### src/rtl/nt_sig_pkg.sv
// Shared types and helpers for the Nt-node signature monitor: FSM state
// encoding, default MISR constants and the MISR next-state function.
package nt_sig_pkg;

  typedef enum logic [1:0] {
    IDLE    = 2'd0,
    ARM     = 2'd1,
    CAPTURE = 2'd2,
    DONE    = 2'd3
  } state_t;

  localparam int unsigned DEF_SIG_W = 16;
  localparam logic [15:0] DEF_POLY  = 16'h8016;
  localparam logic [15:0] DEF_SEED  = 16'h0001;

  // Widest signature the helper supports; callers zero-extend into it.
  localparam int unsigned SIG_MAX = 64;

  // One MISR step on a w-bit signature held in the low bits of a SIG_MAX vector.
  function automatic logic [SIG_MAX-1:0] misr_next(
    input logic [SIG_MAX-1:0] sig,
    input logic [SIG_MAX-1:0] poly,
    input logic [SIG_MAX-1:0] d,
    input int unsigned        w
  );
    logic [SIG_MAX-1:0] mask;
    logic [SIG_MAX-1:0] nxt;
    mask = (w >= SIG_MAX) ? '1 : ((SIG_MAX'(1) << w) - SIG_MAX'(1));
    nxt  = (sig << 1) & mask;
    if (sig[w-1]) nxt = nxt ^ poly;
    return (nxt ^ d) & mask;
  endfunction

endpackage

### src/rtl/nt_misr.sv
// Signature register for the monitor: loads SEED on load, takes one MISR
// step on shift, clears on synchronous active-high reset.
module nt_misr
  import nt_sig_pkg::*;
#(
  parameter int unsigned      SIG_W = DEF_SIG_W,
  parameter logic [SIG_W-1:0] POLY  = SIG_W'(DEF_POLY),
  parameter logic [SIG_W-1:0] SEED  = SIG_W'(DEF_SEED)
) (
  input  logic             clk,
  input  logic             rst,
  input  logic             load,
  input  logic             shift,
  input  logic [SIG_W-1:0] d,
  output logic [SIG_W-1:0] sig
);

  logic [SIG_W-1:0] sig_nxt;

  always_comb begin
    sig_nxt = SIG_W'(misr_next(SIG_MAX'(sig), SIG_MAX'(POLY), SIG_MAX'(d), SIG_W));
  end

  always_ff @(posedge clk) begin
    if (rst)        sig <= '0;
    else if (load)  sig <= SEED;
    else if (shift) sig <= sig_nxt;
  end

endmodule

### src/rtl/nt_node_signature_monitor.sv
// Capture-window monitor: MISR signature, toggle count and rare flag of an
// observed node. Define NT_SIG_SIDE_EN to fold side_in into the signature.
module nt_node_signature_monitor
  import nt_sig_pkg::*;
#(
  parameter int unsigned      SIG_W       = DEF_SIG_W,
  parameter logic [SIG_W-1:0] POLY        = SIG_W'(DEF_POLY),
  parameter logic [SIG_W-1:0] SEED        = SIG_W'(DEF_SEED),
  parameter int unsigned      WINDOW_LEN  = 64,
  parameter int unsigned      RARE_THRESH = 2,
  parameter int unsigned      NSIDE       = 5,
  localparam int unsigned     CNT_W       = $clog2(WINDOW_LEN + 1)
) (
  input  logic             I1470_clk,
  input  logic             I1477_rst,
  input  logic             start,
  input  logic             obs_in,
  input  logic [NSIDE-1:0] side_in,
  output logic             busy,
  output logic             res_valid,
  input  logic             res_ready,
  output logic [SIG_W-1:0] sig_out,
  output logic [CNT_W-1:0] toggle_cnt,
  output logic             rare_flag
);

  state_t           state_q, state_d;
  logic [CNT_W-1:0] wcnt;
  logic [CNT_W-1:0] tog_nxt;
  logic             obs_q;
  logic             rare_q;
  logic             last_cap;
  logic             misr_load, misr_shift;
  logic [SIG_W-1:0] d;

`ifdef NT_SIG_SIDE_EN
  logic [NSIDE:0] d_raw;
  assign d_raw = {side_in, obs_in};
  assign d     = SIG_W'(d_raw);
`else
  logic unused_side;
  assign unused_side = ^side_in;
  assign d           = {{(SIG_W-1){1'b0}}, obs_in};
`endif

  assign last_cap = (wcnt == CNT_W'(WINDOW_LEN - 1));
  assign tog_nxt  = toggle_cnt + CNT_W'(obs_in != obs_q);

  always_comb begin
    state_d    = state_q;
    misr_load  = 1'b0;
    misr_shift = 1'b0;
    case (state_q)
      IDLE:    if (start) state_d = ARM;
      ARM: begin
        misr_load = 1'b1;
        state_d   = CAPTURE;
      end
      CAPTURE: begin
        misr_shift = 1'b1;
        if (last_cap) state_d = DONE;
      end
      DONE:    if (res_ready) state_d = IDLE;
      default: state_d = IDLE;
    endcase
  end

  always_ff @(posedge I1470_clk) begin
    if (I1477_rst) begin
      state_q    <= IDLE;
      toggle_cnt <= '0;
      wcnt       <= '0;
      obs_q      <= 1'b0;
      rare_q     <= 1'b0;
    end else begin
      state_q <= state_d;
      case (state_q)
        ARM: begin
          toggle_cnt <= '0;
          wcnt       <= '0;
          obs_q      <= obs_in;
        end
        CAPTURE: begin
          toggle_cnt <= tog_nxt;
          obs_q      <= obs_in;
          wcnt       <= wcnt + CNT_W'(1);
          // Flag uses the count including this final cycle's toggle.
          if (last_cap) rare_q <= (32'(tog_nxt) <= RARE_THRESH);
        end
        DONE:    if (res_ready) rare_q <= 1'b0;
        default: ;
      endcase
    end
  end

  nt_misr #(
    .SIG_W (SIG_W),
    .POLY  (POLY),
    .SEED  (SEED)
  ) u_misr (
    .clk   (I1470_clk),
    .rst   (I1477_rst),
    .load  (misr_load),
    .shift (misr_shift),
    .d     (d),
    .sig   (sig_out)
  );

  assign busy      = (state_q == ARM) || (state_q == CAPTURE);
  assign res_valid = (state_q == DONE);
  assign rare_flag = rare_q;

endmodule

### config.mk
export PLATFORM = ihp-sg13g2
export DESIGN_NAME = nt_node_signature_monitor
export DESIGN_NICKNAME = d
export VERILOG_FILES = /design/src/rtl/nt_sig_pkg.sv /design/src/rtl/nt_misr.sv /design/src/rtl/nt_node_signature_monitor.sv
export SDC_FILE = /design/constraint.sdc
export NUM_CORES = 1
export LEC_CHECK = 0
export BUFFER_PORTS_ARGS = -buffer_cell sg13g2_buf_2
export CAP_MARGIN = 0
export CORE_MARGIN = 20
export CORE_UTILIZATION = 62
export CTS_CLUSTER_SIZE = 7
export DETAILED_ROUTE_END_ITERATION = 10
export PLACE_DENSITY = 0.95
export SLEW_MARGIN = 20
export SYNTH_ARGS = -nofsm -noshare
export SYNTH_HDL_FRONTEND = slang
export SYNTH_HIERARCHICAL = 1
export SYNTH_SLANG_ARGS = --single-unit
### constraint.sdc
create_clock -name I1470_clk -period 3.2 [get_ports I1470_clk]
set_clock_uncertainty 0.1 [all_clocks]
set_input_delay 0.32 -clock I1470_clk [delete_from_list [all_inputs] [get_ports I1470_clk]]
set_output_delay 0.32 -clock I1470_clk [all_outputs]
set_load 0.1 [all_outputs]
==> impl_metrics.ini, run 1 <==
[floorplanning]
fp-row-count = 19
start_util_pct = 67.9
die_area_sq_um = 14000
io_pins = 36
well_tap_count = 0
die_height_um = 118
core_sq_um = 5580
fp.dieW_um = 118

[final_layout]
post-route-util_pct = 80.8
final_nets = 350
diodes = 0
syn_to_final_growth_pct = 19.1
fillCellCount = 232
layout-drive-gt1-share_pct = 12.8

[sta]
setup_viol = 0
fin_crit_sh_pct = 54.4
hold_viol_final = 0
fin_tns_setup_ps = 0
final_max_slew_viol_count = 0
rsz0062_at_grt = no
finalCriticalPeriod_ps = 1740
slew-limit-headroom_pct = 88.3
max_freq_ghz = 0.574
worst_slew_pin_slew_ps = 293
drv_fanout = 0

[worst_setup_path]
crit_fanout = 8
crit_required_ps = 2780
critPathLaunchType = flip-flop
ff2ff_path_depth = 7
cp_data_arrival_time_ps = 1320
reg2reg_to = u_misr/sig[3]
cp-end-kind = output pin
critPathLaunch = state_q[0]
r2r-start = state_q[1]
r2r_slack_ps = 1750
critical_path_class = reg -> out

[pwr]
power.internal_mw = 0.748
clock_power_share_pct = 22.2
p_switching_mw = 0.230
ir_drop_mv = 2.93
combPwrFrac_pct = 15.5
switching_share_pct = 23.6
seq_power_share_pct = 62.3
powerDensity_nw_per_um2 = 217
leakagePower_nw = 89.9

[global_route]
antenna_found_initial = 0
grt_max_degree = 9
grt_usage_pct = 6.88
grt_pass1_wl_mm = 10.7
overflow = 0
grt_pass1_vias = 1790

[logic_synthesis]
synth_area_leaders = dfrbpq_1 (44%), a21oi_1 (6.7%), xnor2_1 (5.7%), nor2_1 (5.4%), and2_1 (3.4%)
yosysTopAreaCell = dfrbpq_1
ys_ff_latch = 34
synth_common_cells = dfrbpq_1 (34), a21oi_1 (28), nor2_1 (28), xnor2_1 (15)
ys.flop_type = dfrbpq_1
yosysWarnings = 4
yosysTopAreaCellShare_pct = 43.9
synth.avg_cell_area_sq_um = 15.3
synth_area_sq_um = 3790
synth.most_common_cell = dfrbpq_1
synthDistinctLibCells = 34
syn_inst = 248
yosysSeqAreaShare_pct = 43.9

[hold_path]
worstHoldPathType = in -> reg
min-delay-start = start
holdPathStages = 3
hold_end = state_q[0]

[routing]
drt-initial-drc-count = 147
detail_route.vias_per_cell = 5.53
antenna_left = 0
drt_wl_total_mm = 6.88
vias = 1903
drc = 0
first_pass_iters = 4
wl_per_cell_um = 20.0

[clock_tree]
clockBufferDepth = 2
cts_buffers = 9
clk_latency_ps = 220
cts.sinks = 34
cts.clk_slew.worst_paths_ps = 40
cts_setup_buffers = 0
cts_htree_levels = 3
cts_tree = done
cts_hold_buffers = 0
cts_root_buffer = buf_4
post_cts_resized = 0

[place]
io_buffers = 30
dp_hpwl_mm = 5.19
gp_congestion = 0.490

[status]
status = finished, final reports clean

[run]
cap_violations = 0
[final cells by class]
type / count / area (sq um) / share of cell area, %
inverter: 10 / 54.4 / 1.21
clock buffer: 9 / 131 / 2.89
clock inverter: 6 / 32.7 / 0.723
timing repair buffer: 50 / 417 / 9.24
sequential: 34 / 1670 / 36.9
tie: 49 / 356 / 7.88
multi-input combinational: 186 / 1860 / 41.2
[flip-flops by register name, indices dropped and copies added, names as in the netlist]
name        count
u_misr/sig     16
toggle_cnt      7
wcnt            7
state_q         2
obs_q           1
rare_flag       1
[metal layers]
metal | wire length [um] | vias to the layer above | part of all wire (%) | GRT usage (%)
Metal2 | 3730 | 811 | 54 | 19.3
Metal3 | 2670 | 84 | 39 | 9.44
Metal4 | 473 | 0 | 6.9 | 0.102
Metal5 | 0 | - | 0 | 0
Metal1 | - | 1008 | - | -
[metrics by stage]
stage / instance area, sq um / cells / power, mW / worst slack, ps / hold slack [ps]
final: 4510 / 344 / 0.978 / 1460 / 179
after global routing: 4510 / 344 / 1.01 / 1330 / 160
after CTS: 4510 / 344 / 0.981 / 1440 / 172
after detailed placement: 4350 / 329 / 0.767 / 1690 / 223
after global placement: 4350 / 329 / 0.763 / 1720 / 204
after floorplan: 4120 / 294 / 0.742 / 1620 / 229
[placed cells by master, fill, tap and decap left out, drive strengths merged]
master,instances
buf,59
a21o,4
nand2b,2
nor2b,7
o21ai,14
tiehi,34
or2,3
a221oi,1
and3,1
xnor2,15
nor4,6
tielo,15
mux2,2
xor2,4
nand3b,8
dfrbpq,34
and2,14
a22oi,4
nand3,13
nand4,3
nand2,13
or4,2
nor3,12
nor2,29
a21oi,28
inv,16
and4,1
[worst max path at each step]
stage | end | slack, ps | cells after the start
2_1_floorplan | res_valid | 1620 | 5
3_3_place_gp | busy | 1720 | 4
3_5_place_dp | busy | 1690 | 4
4_1_cts | busy | 1440 | 4
5_1_grt | busy | 1330 | 4
6_report | busy | 1460 | 4
[power by group through the flow]
stage / Sequential, mW / Combinational [mW] / Clock, mW
2_1_floorplan: 0.661 / 0.0810 / 0
3_3_place_gp: 0.616 / 0.147 / 0
3_5_place_dp: 0.617 / 0.150 / 0
4_1_cts: 0.610 / 0.151 / 0.220
5_1_grt: 0.611 / 0.163 / 0.237
6_report: 0.610 / 0.152 / 0.217
[worst max-delay path, stage by stage (launching register included)]
cell and delay, ps:
dfrbpq_1 260, inv_1 160, nor2_1 280, or2_1 180, buf_2 220
[logic make-up (layout without fill, tap and decap cells)]
| group | Yosys count | count (layout) | share of synthesized area, % |
|---|---|---|---|
| AOI/OAI and AO/OA | 51 | 51 | 12.9 |
| xor gates and xnor gates | 19 | 19 | 7.28 |
| buffers and inverters | 25 | 75 | 6.46 |
| DFF | 34 | 34 | 43.9 |
| muxes | 2 | 2 | 0.957 |
| other | 3 | 49 | 0.574 |
| and+or+nand+nor | 114 | 114 | 27.9 |
No activity file was read; power rests on OpenSTA's default activity.
==> inputs of run 2 (changes only) <==
--- a/config.mk
+++ b/config.mk
@@ -8,10 +8,10 @@
 export BUFFER_PORTS_ARGS = -buffer_cell sg13g2_buf_2
 export CAP_MARGIN = 0
 export CORE_MARGIN = 20
-export CORE_UTILIZATION = 62
+export CORE_UTILIZATION = 52
 export CTS_CLUSTER_SIZE = 7
 export DETAILED_ROUTE_END_ITERATION = 10
-export PLACE_DENSITY = 0.95
+export PLACE_DENSITY = 0.87
 export SLEW_MARGIN = 20
 export SYNTH_ARGS = -nofsm -noshare
 export SYNTH_HDL_FRONTEND = slang
==> constraint.sdc (replaced) <==
create_clock -name I1470_clk -period 1.6 [get_ports I1470_clk]
set_clock_uncertainty 0.1 [all_clocks]
set_input_delay 0.16 -clock I1470_clk [delete_from_list [all_inputs] [get_ports I1470_clk]]
set_output_delay 0.16 -clock I1470_clk [all_outputs]
set_load 0.1 [all_outputs]
==> impl_metrics.ini, run 2 (synthesis results as in run 1) <==
[pwr]
ir_drop_mv = 1.88
leakagePower_nw = 155
power.total_mw = 1.96
powerDensity_nw_per_um2 = 428

[routing]
drt_wl_total_mm = 6.90
vias = 1889
drc = 0
detail_route.vias_per_cell = 5.43
drt-initial-drc-count = 116
wl_per_cell_um = 19.8
antenna_left = 0
first_pass_iters = 4

[floorplanning]
io_pins = 36
well_tap_count = 0
fp-row-count = 21
die_height_um = 125
fp.dieW_um = 125
die_area_sq_um = 15700
core_sq_um = 6740
start_util_pct = 56.2

[final_layout]
diodes = 0
final_nets = 354
fillCellCount = 344
layout-drive-gt1-share_pct = 12.9
syn_to_final_growth_pct = 21.1
largest_reg_flops = 16
largest-register = u_misr/sig
layout_common_cells = dfrbpq_1 (34), tiehi (34), buf_2 (30), nor2_1 (28), a21oi_1 (28)
largestRegisters = u_misr/sig (16), toggle_cnt (7), wcnt (7)
multi_input_area_sq_um = 1860
seqCellArea_sq_um = 1670

[sta]
hold_viol_final = 0
slew-limit-headroom_pct = 89.3
final_max_slew_viol_count = 0
rsz0062_at_grt = no
max_freq_ghz = 0.704
drv_fanout = 0
worst_slew_pin_slew_ps = 268
fin_crit_sh_pct = 88.8
fin_tns_setup_ps = 0
finalCriticalPeriod_ps = 1420
setup_viol = 0

[run]
cap_violations = 0

[clock_tree]
clk_latency_ps = 220
clockBufferDepth = 2
cts_root_buffer = buf_4
cts_tree = done
cts_htree_levels = 3
cts_buffers = 9
cts.clk_slew.worst_paths_ps = 40
cts.sinks = 34

[place]
io_buffers = 30
gp_congestion = 0.494
dp_hpwl_mm = 5.20

[worst_setup_path]
cp-end-kind = output pin
crit_fanout = 8
critical_path_class = reg -> out
crit_required_ps = 1340
cp_data_arrival_time_ps = 1160
critPathLaunchType = flip-flop
r2r_slack_ps = 300

[status]
status = finished, final reports clean

[global_route]
grt_pass1_wl_mm = 11.3
antenna_found_initial = 0
grt_max_degree = 9
overflow = 0
grt_usage_pct = 6.40
grt_pass1_vias = 1877

[hold_path]
worstHoldPathType = in -> reg
==> run 2: per-layer routing <==
| layer | up-vias | wire, um | global-route usage [%] |
|---|---|---|---|
| Metal3 | 50 | 2870 | 9.79 |
| Metal4 | 3 | 195 | 0.0600 |
| Metal1 | 1021 | - | - |
| Metal2 | 815 | 3780 | 16.6 |
| Metal5 | - | 47 | 0 |
==> run 2: final cells by class <==
class,count,share of cell area (%)
clock buffer,9,2.85
clock inverter,6,0.711
inverter,10,1.19
multi-input combinational,186,40.5
sequential,34,36.3
tie,49,7.75
timing repair buffer,54,10.8
==> run 2: path summary, 6_finish.rpt <==
| kind | startpoint | endpoint | cells past startpoint |
|---|---|---|---|
| worst max register to register | state_q[1] | toggle_cnt[1] | 7 |
| worst max-delay path | state_q[1] | res_valid | 5 |
| worst min register to register | rare_flag | rare_flag | 2 |
| worst min-delay path | res_ready | state_q[1] | 3 |
==> run 2: critical path, cell delays in order (launching register included) <==
cell and delay (ps):
dfrbpq_1 260, inv_1 70, buf_1 160, buf_1 150, nor2_1 80, buf_2 220
==> run 2: power by group <==
group          internal, mW  switching (mW)  total, mW
Combinational        0.0959           0.225      0.321
Clock                 0.217           0.206      0.424
Sequential             1.20          0.0238       1.22
Total                  1.51           0.455       1.96
==> run 2: metrics by stage <==
stage	util [%]	instance area [sq um]	worst slack (ps)	instances	hold slack (ps)
after CTS	68.1	4590	176	348	77.7
final	68.1	4590	179	348	88.2
after detailed placement	65.4	4410	325	332	229
after global routing	68.1	4590	68.5	348	83.8
after floorplan	-	4120	174	294	113
after global placement	65.4	4410	373	332	199
==> run 2: timing repair <==
item | 4_1_cts | 5_1_grt
setup buffers | 0 | 0
resized for setup | 0 | 0
hold buffers | 1 | 0
hold endpoints to repair | 1 | 0
==> inputs of run 3 (changes only) <==
--- a/config.mk
+++ b/config.mk
@@ -8,10 +8,10 @@
 export BUFFER_PORTS_ARGS = -buffer_cell sg13g2_buf_2
 export CAP_MARGIN = 0
 export CORE_MARGIN = 20
-export CORE_UTILIZATION = 52
+export CORE_UTILIZATION = 62
 export CTS_CLUSTER_SIZE = 7
 export DETAILED_ROUTE_END_ITERATION = 10
-export PLACE_DENSITY = 0.87
+export PLACE_DENSITY = 0.95
 export SLEW_MARGIN = 20
 export SYNTH_ARGS = -nofsm -noshare
 export SYNTH_HDL_FRONTEND = slang
==> constraint.sdc (replaced) <==
create_clock -name I1470_clk -period 1.7 [get_ports I1470_clk]
set_clock_uncertainty 0.1 [all_clocks]
set_input_delay 0.17 -clock I1470_clk [delete_from_list [all_inputs] [get_ports I1470_clk]]
set_output_delay 0.17 -clock I1470_clk [all_outputs]
set_load 0.1 [all_outputs]
==> impl_metrics.ini, run 3 (synthesis results as in run 1) <==
[global_route]
grt_pass1_vias = 1801
grt_pass1_wl_mm = 10.9
grt_usage_pct = 7.01
antenna_found_initial = 0
overflow = 0
grt_max_degree = 9

[floorplanning]
core_sq_um = 5580
start_util_pct = 67.9
fp.dieW_um = 118
die_area_sq_um = 14000
well_tap_count = 0
fp-row-count = 19
io_pins = 36
die_height_um = 118

[clock_tree]
cts_buffers = 9
cts_tree = done
post_cts_resized = 0
clk_latency_ps = 220
cts_setup_buffers = 0
clockBufferDepth = 2
cts.sinks = 34
cts_hold_buffers = 0
cts_root_buffer = buf_4
cts_htree_levels = 3
cts.clk_slew.worst_paths_ps = 40

[sta]
slew-limit-headroom_pct = 86.2
drv_fanout = 0
fin_tns_setup_ps = 0
hold_viol_final = 0
max_freq_ghz = 0.677
final_max_slew_viol_count = 0
rsz0062_at_grt = no
finalCriticalPeriod_ps = 1480
worst_slew_pin_slew_ps = 346
fin_crit_sh_pct = 86.8
setup_viol = 0

[worst_setup_path]
ff2ff_path_depth = 7
r2r_slack_ps = 330
cp_data_arrival_time_ps = 1210
critPathLaunchType = flip-flop
reg2reg_to = u_misr/sig[13]
crit_fanout = 8
critical_path_class = reg -> out
r2r-start = state_q[1]
cp-end-kind = output pin
crit_required_ps = 1430

[pwr]
powerDensity_nw_per_um2 = 405
leakagePower_nw = 91.3
ir_drop_mv = 3.43

[hold_path]
worstHoldPathType = in -> reg
min-delay-start = start
holdPathStages = 3
hold_end = state_q[0]

[routing]
vias = 1878
drc = 0
drt-initial-drc-count = 111
detail_route.vias_per_cell = 5.44
routedLengthmetal2_mm = 3.86
wl_per_cell_um = 19.6
wl_metal3_mm = 2.68
first_pass_iters = 5
drt_wl_total_mm = 6.77
dr_wl_metal4_um = 229
antenna_left = 0

[final_layout]
largest-register = u_misr/sig
layout-drive-gt1-share_pct = 12.8
largestRegisters = u_misr/sig (16), toggle_cnt (7), wcnt (7)
post-route-util_pct = 81.6
diodes = 0
layout_common_cells = dfrbpq_1 (34), tiehi (34), buf_2 (29), nor2_1 (28), a21oi_1 (28)
largest_reg_flops = 16
final_nets = 351
syn_to_final_growth_pct = 20.2

[place]
gp_congestion = 0.490
dp_hpwl_mm = 5.30
io_buffers = 30

[status]
status = finished, final reports clean

[run]
cap_violations = 0
[run 3: cell types whose count changed in the layout (fill, tap and decap cells not counted), sizes merged]
cell and delta:
dlygate4sd3 -1, buf -2
[run 3: worst max path at each step]
stage	start	end	depth (start not counted)
after floorplan	state_q[0]	res_valid	5
after global placement	state_q[1]	obs_q	6
after detailed placement	state_q[1]	u_misr/sig[13]	7
after CTS	state_q[1]	busy	5
after global routing	state_q[1]	busy	5
final	state_q[1]	busy	5
[run 3: layer usage]
| layer | global-route usage, % | part of all wire (%) | up-vias |
|---|---|---|---|
| Metal5 | 0 | 0 | - |
| Metal3 | 9.18 | 40 | 42 |
| Metal2 | 20.3 | 57 | 821 |
| Metal4 | 0 | 3.4 | 0 |
| Metal1 | - | - | 1015 |
[run 3: critical path: stages (launching register included)]
cell	delay [ps]
dfrbpq_1	190
inv_1	70
nor2_1	200
buf_1	230
or2_1	180
buf_16	120
[run 3: where the power goes]
| group | switching [mW] | total [mW] | internal (mW) |
|---|---|---|---|
| clock network | 0.193 | 0.398 | 0.204 |
| logic | 0.214 | 0.302 | 0.0878 |
| registers | 0.0207 | 1.15 | 1.12 |
[run 3: area by class of cell]
class                   instances  area (sq um)
fillers                       225          1030
repair buffers                 51           461
multi-input cells             186          1860
tie cells                      49           356
inverters                      10          54.4
clock inverters                 6          32.7
clock buffers                   9           131
flip-flops and latches         34          1670
[run 3: metrics by stage]
stage / setup slack, ps / cells / hold slack, ps / power, mW / instance area, sq um
after detailed placement: 363 / 330 / 200 / 1.46 / 4390
after global routing: 118 / 345 / 23.8 / 1.92 / 4560
after CTS: 219 / 345 / 30.5 / 1.86 / 4560
after floorplan: 273 / 294 / 123 / 1.40 / 4120
final: 224 / 345 / 42.0 / 1.85 / 4560
after global placement: 439 / 330 / 201 / 1.45 / 4390
